$ cat config.mk
export PLATFORM = ihp-sg13g2
export DESIGN_NAME = multicycle_control
export DESIGN_NICKNAME = d
export VERILOG_FILES = /design/src/rtl/multicycle_control.sv
export SDC_FILE = /design/constraint.sdc
export NUM_CORES = 1
export LEC_CHECK = 0
export BUFFER_PORTS_ARGS = -buffer_cell sg13g2_buf_2
export CORE_ASPECT_RATIO = 1.25
export CORE_MARGIN = 20
export CORE_UTILIZATION = 55
export CTS_CLUSTER_DIAMETER = 200
export DETAILED_ROUTE_END_ITERATION = 8
export HOLD_SLACK_MARGIN = 0.15
export PLACE_DENSITY = 0.94
export SYNTH_ARGS = -nofsm -noshare
export SYNTH_HDL_FRONTEND = slang
export SYNTH_SLANG_ARGS = --single-unit
$ cat constraint.sdc
create_clock -name clk -period 3.18 [get_ports clk]
set_input_delay 0.318 -clock clk [delete_from_list [all_inputs] [get_ports clk]]
set_output_delay 0.318 -clock clk [all_outputs]
set_load 0.01 [all_outputs]
$ cat src/rtl/multicycle_control.sv
// Multi-cycle MIPS control FSM: FETCH/DECODE/EXEC/MEM/WB sequencing with memory
// handshake stalls, a retired-instruction counter and illegal/timeout trapping.
module multicycle_control #(
  parameter int ALUOP_W = 3,
  parameter int TIMEOUT = 15,
  parameter int TO_W    = 4,
  parameter int RET_W   = 32
) (
  input  logic               clk,
  input  logic               rst,
  input  logic [31:0]        inst,
  input  logic               mem_ready,
  output logic               PCWrite,
  output logic               PCWriteCond,
  output logic               IRWrite,
  output logic               MemRead,
  output logic               MemWrite,
  output logic [1:0]         RegDst,
  output logic [1:0]         Jump,
  output logic               Branch,
  output logic [1:0]         RegSrc,
  output logic [ALUOP_W-1:0] ALUOp,
  output logic               ALUSrc,
  output logic               RegWrite,
  output logic [2:0]         state,
  output logic [RET_W-1:0]   retired,
  output logic               trap,
  output logic [1:0]         trap_cause
);

  localparam logic [ALUOP_W-1:0] ALU_NOP  = ALUOP_W'(3'd0);
  localparam logic [ALUOP_W-1:0] ALU_ADD  = ALUOP_W'(3'd1);
  localparam logic [ALUOP_W-1:0] ALU_SUB  = ALUOP_W'(3'd2);
  localparam logic [ALUOP_W-1:0] ALU_AND  = ALUOP_W'(3'd3);
  localparam logic [ALUOP_W-1:0] ALU_OR   = ALUOP_W'(3'd4);
  localparam logic [ALUOP_W-1:0] ALU_SLT  = ALUOP_W'(3'd5);
  localparam logic [ALUOP_W-1:0] ALU_SLTU = ALUOP_W'(3'd6);

  localparam logic [TO_W-1:0] WAIT_LAST = TO_W'(TIMEOUT - 1);

  localparam logic [1:0] CAUSE_ILLEGAL = 2'd1;
  localparam logic [1:0] CAUSE_TIMEOUT = 2'd2;

  typedef enum logic [2:0] {
    S_FETCH  = 3'd0,
    S_DECODE = 3'd1,
    S_EXEC   = 3'd2,
    S_MEM    = 3'd3,
    S_WB     = 3'd4,
    S_TRAP   = 3'd7
  } state_t;

  typedef enum logic [3:0] {
    C_ILL, C_RALU, C_ADDI, C_ORI, C_LW, C_SW, C_BEQ, C_J, C_JR, C_JAL, C_JALR
  } cls_t;

  state_t            r_state;
  logic [TO_W-1:0]   r_wait;
  logic [RET_W-1:0]  r_retired;
  logic [1:0]        r_cause;

  state_t            w_next;
  logic [TO_W-1:0]   w_wait_nxt;
  logic [1:0]        w_cause_nxt;
  logic              w_retire;
  cls_t              w_cls;
  logic              w_unused_inst;

  function automatic cls_t decode(input logic [5:0] op, input logic [5:0] fn);
    cls_t c;
    c = C_ILL;
    case (op)
      6'b000000: begin
        case (fn)
          6'b100000, 6'b100001, 6'b100010, 6'b100011,
          6'b100100, 6'b100101, 6'b101010, 6'b101011,
          6'b000000: c = C_RALU;
          6'b001000: c = C_JR;
          6'b001001: c = C_JALR;
          default:   c = C_ILL;
        endcase
      end
      6'b001000: c = C_ADDI;
      6'b001101: c = C_ORI;
      6'b100011: c = C_LW;
      6'b101011: c = C_SW;
      6'b000100: c = C_BEQ;
      6'b000010: c = C_J;
      6'b000011: c = C_JAL;
      default:   c = C_ILL;
    endcase
    return c;
  endfunction

  function automatic logic [ALUOP_W-1:0] funct_alu(input logic [5:0] fn);
    logic [ALUOP_W-1:0] a;
    case (fn)
      6'b100000, 6'b100001: a = ALU_ADD;
      6'b100010, 6'b100011: a = ALU_SUB;
      6'b100100:            a = ALU_AND;
      6'b100101:            a = ALU_OR;
      6'b101010:            a = ALU_SLT;
      6'b101011:            a = ALU_SLTU;
      default:              a = ALU_NOP;
    endcase
    return a;
  endfunction

  // Only opcode and funct steer control; register/immediate fields feed the datapath.
  assign w_unused_inst = ^inst[25:6];
  assign w_cls         = decode(inst[31:26], inst[5:0]);

  always_ff @(posedge clk or posedge rst) begin
    if (rst) begin
      r_state   <= S_FETCH;
      r_wait    <= '0;
      r_retired <= '0;
      r_cause   <= 2'd0;
    end else begin
      r_state <= w_next;
      r_wait  <= w_wait_nxt;
      r_cause <= w_cause_nxt;
      if (w_retire) r_retired <= r_retired + 1'b1;
    end
  end

  always_comb begin
    w_next      = r_state;
    w_wait_nxt  = '0;
    w_cause_nxt = r_cause;
    w_retire    = 1'b0;
    PCWrite     = 1'b0;
    PCWriteCond = 1'b0;
    IRWrite     = 1'b0;
    MemRead     = 1'b0;
    MemWrite    = 1'b0;
    RegDst      = 2'd0;
    Jump        = 2'd0;
    Branch      = 1'b0;
    RegSrc      = 2'd0;
    ALUOp       = ALU_NOP;
    ALUSrc      = 1'b0;
    RegWrite    = 1'b0;

    case (r_state)
      S_FETCH: begin
        MemRead = 1'b1;
        ALUOp   = ALU_ADD;
        IRWrite = mem_ready;
        PCWrite = mem_ready;
        // A late mem_ready on the final wait cycle still completes the fetch.
        if (mem_ready) begin
          w_next = S_DECODE;
        end else if (r_wait == WAIT_LAST) begin
          w_next      = S_TRAP;
          w_cause_nxt = CAUSE_TIMEOUT;
        end else begin
          w_wait_nxt = r_wait + 1'b1;
        end
      end

      S_DECODE: begin
        if (w_cls == C_ILL) begin
          w_next      = S_TRAP;
          w_cause_nxt = CAUSE_ILLEGAL;
        end else begin
          w_next = S_EXEC;
        end
      end

      S_EXEC: begin
        case (w_cls)
          C_RALU: begin
            ALUOp  = funct_alu(inst[5:0]);
            w_next = S_WB;
          end
          C_ADDI: begin
            ALUSrc = 1'b1;
            ALUOp  = ALU_ADD;
            w_next = S_WB;
          end
          C_ORI: begin
            ALUSrc = 1'b1;
            ALUOp  = ALU_OR;
            w_next = S_WB;
          end
          C_LW, C_SW: begin
            ALUSrc = 1'b1;
            ALUOp  = ALU_ADD;
            w_next = S_MEM;
          end
          C_BEQ: begin
            ALUOp       = ALU_SUB;
            Branch      = 1'b1;
            PCWriteCond = 1'b1;
            w_retire    = 1'b1;
            w_next      = S_FETCH;
          end
          C_J, C_JR: begin
            Jump     = (w_cls == C_J) ? 2'd1 : 2'd2;
            PCWrite  = 1'b1;
            w_retire = 1'b1;
            w_next   = S_FETCH;
          end
          C_JAL, C_JALR: begin
            Jump     = (w_cls == C_JAL) ? 2'd1 : 2'd2;
            RegDst   = (w_cls == C_JAL) ? 2'd2 : 2'd1;
            PCWrite  = 1'b1;
            RegWrite = 1'b1;
            RegSrc   = 2'd2;
            w_retire = 1'b1;
            w_next   = S_FETCH;
          end
          default: begin
            w_next      = S_TRAP;
            w_cause_nxt = CAUSE_ILLEGAL;
          end
        endcase
      end

      S_MEM: begin
        ALUOp    = ALU_ADD;
        MemRead  = (w_cls == C_LW);
        MemWrite = (w_cls != C_LW);
        if (mem_ready) begin
          if (w_cls == C_LW) begin
            w_next = S_WB;
          end else begin
            w_retire = 1'b1;
            w_next   = S_FETCH;
          end
        end else if (r_wait == WAIT_LAST) begin
          w_next      = S_TRAP;
          w_cause_nxt = CAUSE_TIMEOUT;
        end else begin
          w_wait_nxt = r_wait + 1'b1;
        end
      end

      S_WB: begin
        RegWrite = 1'b1;
        RegDst   = (w_cls == C_RALU) ? 2'd1 : 2'd0;
        RegSrc   = (w_cls == C_LW) ? 2'd1 : 2'd0;
        w_retire = 1'b1;
        w_next   = S_FETCH;
      end

      S_TRAP: w_next = S_TRAP;

      default: w_next = S_FETCH;
    endcase

    // Reset forces FETCH, whose strobes would otherwise start a memory read.
    if (rst) begin
      PCWrite     = 1'b0;
      PCWriteCond = 1'b0;
      IRWrite     = 1'b0;
      MemRead     = 1'b0;
      MemWrite    = 1'b0;
      RegDst      = 2'd0;
      Jump        = 2'd0;
      Branch      = 1'b0;
      RegSrc      = 2'd0;
      ALUOp       = ALU_NOP;
      ALUSrc      = 1'b0;
      RegWrite    = 1'b0;
    end
  end

  assign state      = r_state;
  assign retired    = r_retired;
  assign trap       = (r_state == S_TRAP);
  assign trap_cause = r_cause;

endmodule

==> results of run 1 <==
-- registers in the layout, summed over array words and instances, names as in the netlist --
signal / flops
trap_cause: 2
state: 3
r_wait: 4
retired: 32
-- final timing paths --
kind / from / end / slack, ns / cells past startpoint
max: retired[1] / retired[18] / 1.36 / 7
min: retired[31] / retired[31] / 0.29 / 1
max reg2reg: retired[1] / retired[18] / 1.36 / 7
min reg2reg: retired[31] / retired[31] / 0.29 / 1
max in group asynchronous: rst / retired[20] / 2.22 / 4
min in group asynchronous: rst / r_wait[2] / 0.41 / 2
-- worst max-delay path, stage by stage (launching register included) --
cell and delay (ns):
dfrbpq_1 0.24, nand4_1 0.39, nor3_2 0.31, and4_1 0.22, a22oi_1 0.08, buf_1 0.20, nor2_1 0.13, xnor2_1 0.12
-- layer usage --
layer / global-route usage [%] / vias to the layer above / share of wire, %
Metal5: 0 / - / 0
Metal1: - / 1178 / -
Metal4: 0 / 0 / 0.87
Metal2: 19.22 / 943 / 58
Metal3: 10.69 / 24 / 41
-- through the flow --
step	instances	cell area [um^2]	hold slack (ns)	power [mW]	setup WS, ns
6_report	375	5200	0.2854	1.368	1.362
3_5_place_dp	359	5031	0.2736	1.148	1.357
4_1_cts	375	5200	0.2853	1.375	1.335
2_1_floorplan	287	4416	0.2856	1.035	1.754
3_3_place_gp	359	5031	0.2690	1.132	1.390
5_1_grt	375	5200	0.3012	1.433	1.204
-- logic make-up (layout without fill, tap and decap cells) --
family,count (synthesis),count (layout),share of synthesized area [%]
simple gates,140,140,29.34
compound gates,41,41,9.321
buf+inv,32,120,5.013
xor+xnor,33,33,10.85
flops,41,41,45.48
-- power by group through the flow --
stage / combinational [mW] / sequential [mW] / clock [mW]
2_1_floorplan: 0.223 / 0.812 / 0
3_3_place_gp: 0.318 / 0.815 / 0
3_5_place_dp: 0.328 / 0.820 / 0
4_1_cts: 0.331 / 0.812 / 0.232
5_1_grt: 0.365 / 0.818 / 0.251
6_report: 0.328 / 0.812 / 0.227
-- area by class of cell --
type / count / area, um^2
flip-flops and latches: 41 / 2009
multi-input cells: 214 / 2186
clock buffers: 9 / 130.6
inverters: 24 / 130.6
repair buffers: 80 / 705.8
clock inverters: 7 / 38.10
fillers: 370 / 2330
-- layout by cell type, fill, tap and decap left out --
| cell | n |
|---|---|
| buf_2 | 69 |
| dfrbpq_1 | 41 |
| inv_1 | 31 |
| nand2_1 | 27 |
| nor2_1 | 26 |
| xnor2_1 | 24 |
| nand3_1 | 20 |
| nor3_1 | 17 |
| a21oi_1 | 15 |
| o21ai_1 | 13 |
| buf_1 | 11 |
| nor2b_1 | 9 |
| nand4_1 | 9 |
| xor2_1 | 9 |
| buf_4 | 9 |
| nand2b_1 | 8 |
| a22oi_1 | 7 |
| and2_1 | 6 |
| nor3_2 | 5 |
| and3_1 | 5 |
| nor4_2 | 3 |
| a21o_1 | 3 |
| a221oi_1 | 3 |
| nor4_1 | 2 |
| and4_1 | 1 |
| nand3b_1 | 1 |
| or2_1 | 1 |
==> metrics.txt, run 1 <==
status=finished, final reports clean; Fmax=550.1 MHz; syn_nets=322; Slew @ Worst Pin=0.4117 ns; # Max-Cap Violations=0; Primary FF master, synth=dfrbpq_1; number of instances resized during post-cts repair=0; CTS Hold Bufs=0; number of inserted diodes=0; commonest cells in the synthesized netlist=41 x dfrbpq_1, 27 x nand2_1, 26 x nor2_1, 24 x inv_1, 24 x xnor2_1; root buffer cell=buf_4; Die Area=between 15,000 and 20,000 um^2; Num Clock Sinks=41; area leader, netlist=dfrbpq_1; Tot GR Track Use=7.231%; Overflow after GRT=0; skew final=0.006077 ns; Comb pwr share=24.0%; Fin. Hold Viols=0; Min-Delay Path Class=flip-flop to flip-flop; Post-Syn Area=4416 um^2; wire length on Metal2=5026 um; Setup crit end kind=flip-flop; Int Power=1.001 mW; post-CTS setup buffers=0; setup TNS=0 ns; Pre-antenna DRT Iters=4; Max H-tree Level=3; CTS buffer count=9; Metal4 wire len=~76 um; Avg Cell Area, Syn=15.39 um^2; via count=2,145; GPL Wtd Cong=0.5000; clock-pin slew on the worst setup and hold paths=0.04 ns; Net count, final=405; RSZ-0062 raised after global routing=no; Initial DRC Count=121; Routed Antenna Nets=0; Metal3 Wirelength=3594 um; Longest Clk Path Bufs=2; core area=between 7000 and 8000 um^2; first-pass GRT wire length=13,740 um; Net Sw Frac=a little over a quarter; Max Slew Vio Count=0; Buffers on Ports=69; Initial Util=between 50 and 60%; DR DRC count=0; #FFs+latches synth=41; Max FO, Critical Path=8; post-synthesis sequential area ratio=between 40% and 50%; fin crit share=57.16%; post-synth cell types=27; most frequent cell after synthesis=dfrbpq_1; vias in the first global route=about 2,200; synth top area cells=dfrbpq_1 45%, xnor2_1 7.9%, nand2_1 4.4%; CTS tree=built; initial antenna violation count=0; Routed WL=8698 um; crit path DAT=1.91 ns; worst skew pair latency=0.22 ns; top-area cell type share of the netlist area=45.48%; Lkg Pwr=171.0 nW; Slew HR=83.58%; Via density=5.720; area delta synth->final=17.75%; Ports=90; post-layout util=between 60 and 70%; Critical Path RT=approximately 3.3 ns; Max rail drop VDD=1.907 mV; max-fanout violation count=0; worst setup path class=flip-flop to flip-flop; largest net degree at the start of global routing=9; Seq pwr share=59.4%; Core Rows=25; Mapped Cells=287; startpoint types=flip-flop; tap cell count=0; Sw Pwr=0.3664 mW; clock share of power=16.6%; final count of negative-setup-slack endpoints=0; share of layout cells above drive strength 1=22.93%; Die X=120.1 um; Tmin final=around 1.8 ns; DP Wirelength=roughly 7100 um; Syn. warnings=1; pwr dens=~260 nW/um^2; die height=140.2 um; Wirelength per Cell=about 23 um
No activity file was read; power rests on OpenSTA's default activity.
==> inputs of run 2 (changes only) <==
Settings changed: ABC_AREA from default to 1, CORE_UTILIZATION 55 to 47, PLACE_DENSITY 0.94 to 0.86.
Clock period 3.18 ns to 1.5 ns, I/O delays scaled along.
==> metrics.txt, run 2 <==
share of layout cells above drive strength 1=28.95% (was 22.93%); Num Clock Sinks=41 (unchanged); CP Cell Sequence=nand2_2 > nor3_2 > nand3_1 > nor3_1 > nand4_1 > buf_2 > nor2_1 > nand3_1 > nand2_1 > nand2_1 (was nand4_1 > nor3_2 > and4_1 > a22oi_1 > buf_1 > nor2_1 > xnor2_1); Metal4 wire len=165 um (was 76 um); worst skew pair latency=0.22 ns (about the same); Core Rows=27 (was 25); worst setup path class=flip-flop to flip-flop (unchanged); Buffers on Ports=69 (unchanged); final count of negative-setup-slack endpoints=0 (unchanged); Wirelength per Cell=20.44 um (was 23.19 um); Mapped Cells=311 (was 287); number of inserted diodes=0 (unchanged); post-synth cell types=26 (was 27); tap cell count=0 (unchanged); vias in the first global route=2,193 (was 2,160); flip-flop count of the largest register after layout=32 (unchanged); Min-Delay Path Class=input port to flip-flop (was flip-flop to flip-flop); Overflow after GRT=0 (unchanged); Tmin final=1.390 ns (was 1.818 ns); Avg Cell Area, Syn=14.18 um^2 (was 15.39 um^2); CP max stage delay=0.22 ns (was 0.39 ns); status=finished, final reports clean (unchanged); Pre-antenna DRT Iters=6 (was 4); wire length on Metal2=4631 um (was 5026 um); Routed WL=8400 um (was 8698 um); GPL Wtd Cong=0.5760 (was 0.5000); Hold WS=0.1748 ns (was 0.2854 ns); Fmax=719.5 MHz (was 550.1 MHz); Critical Path RT=1.61 ns (was 3.27 ns); core area=8818 um^2 (was 7530 um^2); CTS Hold Bufs=0 (unchanged); final setup margin=0.1101 ns (was 1.362 ns); Max FO, Critical Path=4 (was 8); root buffer cell=buf_4 (unchanged); Reg area=2014 um^2 (was 2009 um^2); top-area cell type share of the netlist area=45.54% (was 45.48%); Post-Layout Cell Count=411 (was 375); Max Slew Vio Count=0 (unchanged); Fin. Hold Viols=0 (unchanged); Slew HR=90.46% (was 83.58%); Die X=126.6 um (was 120.1 um); #FFs+latches synth=41 (unchanged); Inst Count DP=392 (was 359); DP Wirelength=6994 um (was 7116 um); Area after DPL=5111 um^2 (was 5031 um^2); area leader, netlist=dfrbpq_1 (unchanged); post-synthesis sequential area ratio=45.54% (was 45.48%); Primary FF master, synth=dfrbpq_1 (unchanged); Tot GR Track Use=6.114% (was 7.231%); Setup crit end kind=flip-flop (unchanged); startpoint types=flip-flop (unchanged); largest net degree at the start of global routing=9 (unchanged); clock-pin slew on the worst setup and hold paths=0.04 ns (about the same); Multi-input gate area=2137 um^2 (was 2186 um^2); Via density=5.392 (was 5.720); Metal3 Wirelength=3603 um (was 3594 um); Tot Pwr=3.155 mW (was 1.368 mW); RSZ-0062 raised after global routing=yes (was no); most common cell after layout, fill and taps aside=buf_2 (unchanged); fin crit share=92.66% (was 57.16%); max-fanout violation count=0 (unchanged); Initial Util=50.02% (was 58.65%); most frequent cell after synthesis=nand2_1 (was dfrbpq_1); Longest Clk Path Bufs=2 (unchanged); Final Cell Area=5331 um^2 (was 5200 um^2); die height=148.3 um (was 140.2 um); Post-Syn Area=4411 um^2 (was 4416 um^2); Routed Antenna Nets=0 (unchanged); DP Worst Slack=0.1117 ns (was 1.357 ns); first-pass GRT wire length=12,970 um (was 13,740 um); Net count, final=441 (was 405); DR DRC count=0 (unchanged); pwr dens=591.9 nW/um^2 (was 263.0 nW/um^2); Max rail drop VDD=3.523 mV (was 1.907 mV); CTS buffer count=9 (unchanged); Initial DRC Count=104 (was 121); Filler cells=487 (was 370); synth top area cells=dfrbpq_1 46%, nand2_1 8.4%, xnor2_1 6.6% (was dfrbpq_1 45%, xnor2_1 7.9%, nand2_1 4.4%); skew final=0.003215 ns (was 0.006077 ns); Max H-tree Level=3 (unchanged); # Max-Cap Violations=0 (unchanged); Slew @ Worst Pin=0.2391 ns (was 0.4117 ns); Ports=90 (unchanged); area delta synth->final=20.86% (was 17.75%); syn_nets=346 (was 322); Lkg Pwr=243.0 nW (was 171.0 nW); CTS tree=built (unchanged); Die Area=18,780 um^2 (was 16,840 um^2); crit path max-delay cell type=dfrbpq_1 (was nand4_1); Syn. warnings=1 (unchanged); commonest cells in the synthesized netlist=51 x nand2_1, 43 x inv_1, 41 x dfrbpq_1, 35 x nor2_1, 23 x nand3_1 (was 41 x dfrbpq_1, 27 x nand2_1, 26 x nor2_1, 24 x inv_1, 24 x xnor2_1); crit path DAT=1.50 ns (was 1.91 ns); initial antenna violation count=0 (unchanged); via count=2,216 (was 2,145); most frequent cells in the layout=72 x buf_2, 50 x inv_1, 50 x nand2_1 (was 69 x buf_2, 41 x dfrbpq_1, 31 x inv_1)
==> run 2: per-layer routing <==
metal	global-route usage (%)	share of wire, %	vias up
Metal3	9.147	43	41
Metal4	0	2.0	0
Metal5	0	0	-
Metal1	-	-	1214
Metal2	16.18	55	961
==> run 2: critical path, delay by kind of cell, from the launching register on <==
kind	cells	cell delay (ns)
buffers and inverters	1	0.12
DFF	1	0.22
and+or+nand+nor	9	0.93
==> run 2: logic make-up after synthesis <==
family	after synthesis	share of synthesized area [%]
and+or+nand+nor	178	35.83
buffers and inverters	48	6.499
DFF	41	45.54
xor gates and xnor gates	25	8.227
AOI/OAI and AO/OA	19	3.908
==> run 2: what timing repair did <==
item / in CTS / in global routing
gates resized for setup: 1 / 7
setup buffers: 1 / 2
pin swaps: 1 / 2
endpoints found under the setup margin: 1 / 5
gates cloned: 0 / 0
==> run 2: layout make-up <==
cell class / count / share of cell area [%]
inverters: 46 / 4.799
flip-flops and latches: 41 / 37.78
multi-input cells: 222 / 40.10
clock inverters: 7 / 0.7148
clock buffers: 9 / 2.451
repair buffers: 86 / 14.16
==> run 2: per-stage QoR <==
| stage | utilization [%] | TNS (ns) |
|---|---|---|
| floorplan | - | 0 |
| global placement | 57.96 | 0 |
| detailed placement | 57.96 | 0 |
| CTS | 60.00 | 0 |
| global route | 60.45 | -0.01755 |
| finish | 60.45 | 0 |
==> run 2: where the power goes <==
part	switching, mW	internal [mW]	total (mW)
Clock	0.238	0.234	0.472
Sequential	0.130	1.75	1.88
Combinational	0.472	0.327	0.799
Total	0.841	2.31	3.16
==> run 2: path summary, 6_finish.rpt <==
kind | endpoint | cells after the start | startpoint | slack (ns)
max | retired[20] | 10 | retired[0] | 0.11
min | r_wait[2] | 4 | mem_ready | 0.17
max reg2reg | retired[20] | 10 | retired[0] | 0.11
min reg2reg | trap_cause[0] | 2 | trap_cause[0] | 0.29
max in group asynchronous | retired[28] | 4 | rst | 0.80
min in group asynchronous | r_wait[0] | 3 | rst | 0.40
==> inputs of run 3 (changes only) <==
Settings changed: ABC_CLOCK_PERIOD_IN_PS from default to 1450, CORE_UTILIZATION 47 to 52, PLACE_DENSITY 0.86 to 0.9.
Clock period 1.5 ns to 1.45 ns, I/O delays scaled along.
==> metrics.txt, run 3 (synthesis gave the netlist of run 2 again) <==
Max FO, Critical Path=7 (was 4); final count of negative-setup-slack endpoints=0 (unchanged); Metal4 wire len=422 um (was 165 um); startpoint types=flip-flop (unchanged); wire length on Metal2=4954 um (was 4631 um); Inst Count DP=393 (was 392); Routed Antenna Nets=0 (unchanged); FF-to-FF setup slack=0.12 ns (was 0.11 ns); Bufs and invs on worst path=4 (was 1); Tot GR Track Use=7.036% (was 6.114%); r2r endpoint=retired[20] (unchanged); Min-Delay Path Class=input port to flip-flop (unchanged); die height=143.0 um (was 148.3 um); WHS Path Cells=4 (unchanged); max-fanout violation count=0 (unchanged); Slew @ Worst Pin=0.2249 ns (was 0.2391 ns); Ports=90 (unchanged); first-pass GRT wire length=13,530 um (was 12,970 um); worst setup path class=flip-flop to output pin (was flip-flop to flip-flop); Via density=5.559 (was 5.392); largest net degree at the start of global routing=9 (unchanged); CP max stage delay=0.23 ns (was 0.22 ns); Longest Clk Path Bufs=2 (unchanged); share of layout cells above drive strength 1=29.16% (was 28.95%); Max rail drop VDD=5.106 mV (was 3.523 mV); pwr dens=617.6 nW/um^2 (was 591.9 nW/um^2); # Max-Cap Violations=0 (unchanged); core area=8067 um^2 (was 8818 um^2); RSZ-0062 raised after global routing=yes (unchanged); Lkg Pwr=197.0 nW (was 243.0 nW); number of inserted diodes=0 (unchanged); GPL Wtd Cong=0.5620 (was 0.5760); most common cell after layout, fill and taps aside=buf_2 (unchanged); flip-flop count of the largest register after layout=32 (unchanged); Num Clock Sinks=41 (unchanged); Core Rows=26 (was 27); skew final=0.005364 ns (was 0.003215 ns); Pre-antenna DRT Iters=4 (was 6); Buffers on Ports=69 (unchanged); DP Wirelength=7305 um (was 6994 um); Post-Layout Cell Count=415 (was 411); Tot Pwr=3.324 mW (was 3.155 mW); Crit. path cell count=9 (was 10); crit path DAT=1.24 ns (was 1.50 ns); CTS buffer count=9 (unchanged); crit path max-delay cell type=dfrbpq_2 (was dfrbpq_1); vias in the first global route=2,186 (was 2,193); Initial DRC Count=161 (was 104); R2R Path Start=retired[0] (unchanged); Fmax=720.9 MHz; initial antenna violation count=0 (unchanged); Hold EP=r_wait[2] (unchanged); Max H-tree Level=3 (unchanged); Fin. Hold Viols=0 (unchanged); most frequent cells in the layout=71 x buf_2, 51 x nand2_1, 50 x inv_1 (was 72 x buf_2, 50 x inv_1, 50 x nand2_1); clock-pin slew on the worst setup and hold paths=0.05 ns (was 0.04 ns); DR DRC count=0 (unchanged); worst skew pair latency=0.23 ns (was 0.22 ns); Wirelength per Cell=21.63 um (was 20.44 um); CTS tree=built (unchanged); Max Slew Vio Count=0 (unchanged); Setup crit end kind=output pin (was flip-flop); Routed WL=8977 um (was 8400 um); Overflow after GRT=0 (unchanged); tap cell count=0 (unchanged); Filler cells=398 (was 487); CTS Hold Bufs=0 (unchanged); Metal3 Wirelength=3600 um (was 3603 um); CP Cell Sequence=nor3_2 > inv_1 > nor2_2 > inv_2 > nor2_2 > inv_1 > o21ai_1 > nand2b_1 > buf_2 (was nand2_2 > nor3_2 > nand3_1 > nor3_1 > nand4_1 > buf_2 > nor2_1 > nand3_1 > nand2_1 > nand2_1); Die X=122.4 um (was 126.6 um); Net count, final=445 (was 441); Critical Path RT=1.31 ns (was 1.61 ns); Tmin final=1.387 ns; area delta synth->final=22.01% (was 20.86%); HP Start=mem_ready (unchanged); Slew HR=91.03% (was 90.46%); Initial Util=54.68% (was 50.02%); Top delay family on crit path=simple AND/OR/NAND/NOR gates (unchanged); fin crit share=95.66%; status=finished, final reports clean (unchanged); via count=2,307 (was 2,216); root buffer cell=buf_4 (unchanged); Die Area=17,500 um^2 (was 18,780 um^2); Reg2Reg Depth=8 (was 10)
## run 3: cell types whose count changed in the layout (fill, tap and decap cells not counted)
cell	change
nor4_2	+1
buf_2	-1
dfrbpq_2	+1
nor3_2	+2
buf_1	+5
nor4_1	-1
nor3_1	-2
dfrbpq_1	-1
nand2_2	-1
nand2_1	+1
## run 3: through the flow
| step | TNS, ns | utilization, % | hold slack (ns) | cell area, um^2 | setup slack (ns) |
|---|---|---|---|---|---|
| after floorplan | 0 | - | 0.2577 | 4411 | 0.1490 |
| after global placement | 0 | 63.45 | 0.2681 | 5118 | 0.1182 |
| after detailed placement | 0 | 63.45 | 0.2726 | 5118 | 0.07273 |
| after CTS | 0 | 65.61 | 0.1539 | 5293 | 0.03353 |
| after global routing | -0.05174 | 66.71 | 0.1601 | 5382 | -0.05174 |
| final | 0 | 66.71 | 0.1671 | 5382 | 0.06291 |
## run 3: worst max path at each step
stage	from	end	slack [ns]
after floorplan	rst	RegDst[0]	0.15
after global placement	inst[31]	retired[25]	0.12
after detailed placement	inst[1]	retired[25]	0.07
after CTS	state[2]	RegWrite	0.03
after global routing	state[1]	RegWrite	-0.05
final	state[2]	RegWrite	0.06
## run 3: tightest hold or removal path, stage by stage
cell	delay, ns
buf_2	0.07
nor2_1	0.06
nand2_1	0.05
nor3_1	0.04
## run 3: layout make-up
class	count	area [um^2]	share of cell area, %
clock buffers	9	130.6	2.428
clock inverters	7	38.10	0.7080
repair buffers	90	782.0	14.53
inverters	46	255.8	4.754
flip-flops and latches	41	2016	37.46
multi-input cells	222	2159	40.12
## run 3: power breakdown
| part | switching [mW] | internal (mW) | total (mW) |
|---|---|---|---|
| logic | 0.524 | 0.350 | 0.874 |
| clock network | 0.252 | 0.242 | 0.494 |
| registers | 0.141 | 1.81 | 1.96 |
## run 3: routing by layer
layer	vias to the layer above	GRT usage (%)	share of wire [%]
Metal2	1016	19.29	55
Metal3	69	9.806	40
Metal5	-	0	0
Metal4	0	0.1358	4.7
Metal1	1222	-	-
## run 3: what timing repair did
action                     in CTS  in global routing
setup buffers                   0                  6
pin swaps                       0                  4
resized for setup               2                  9
setup endpoints to repair       1                  7
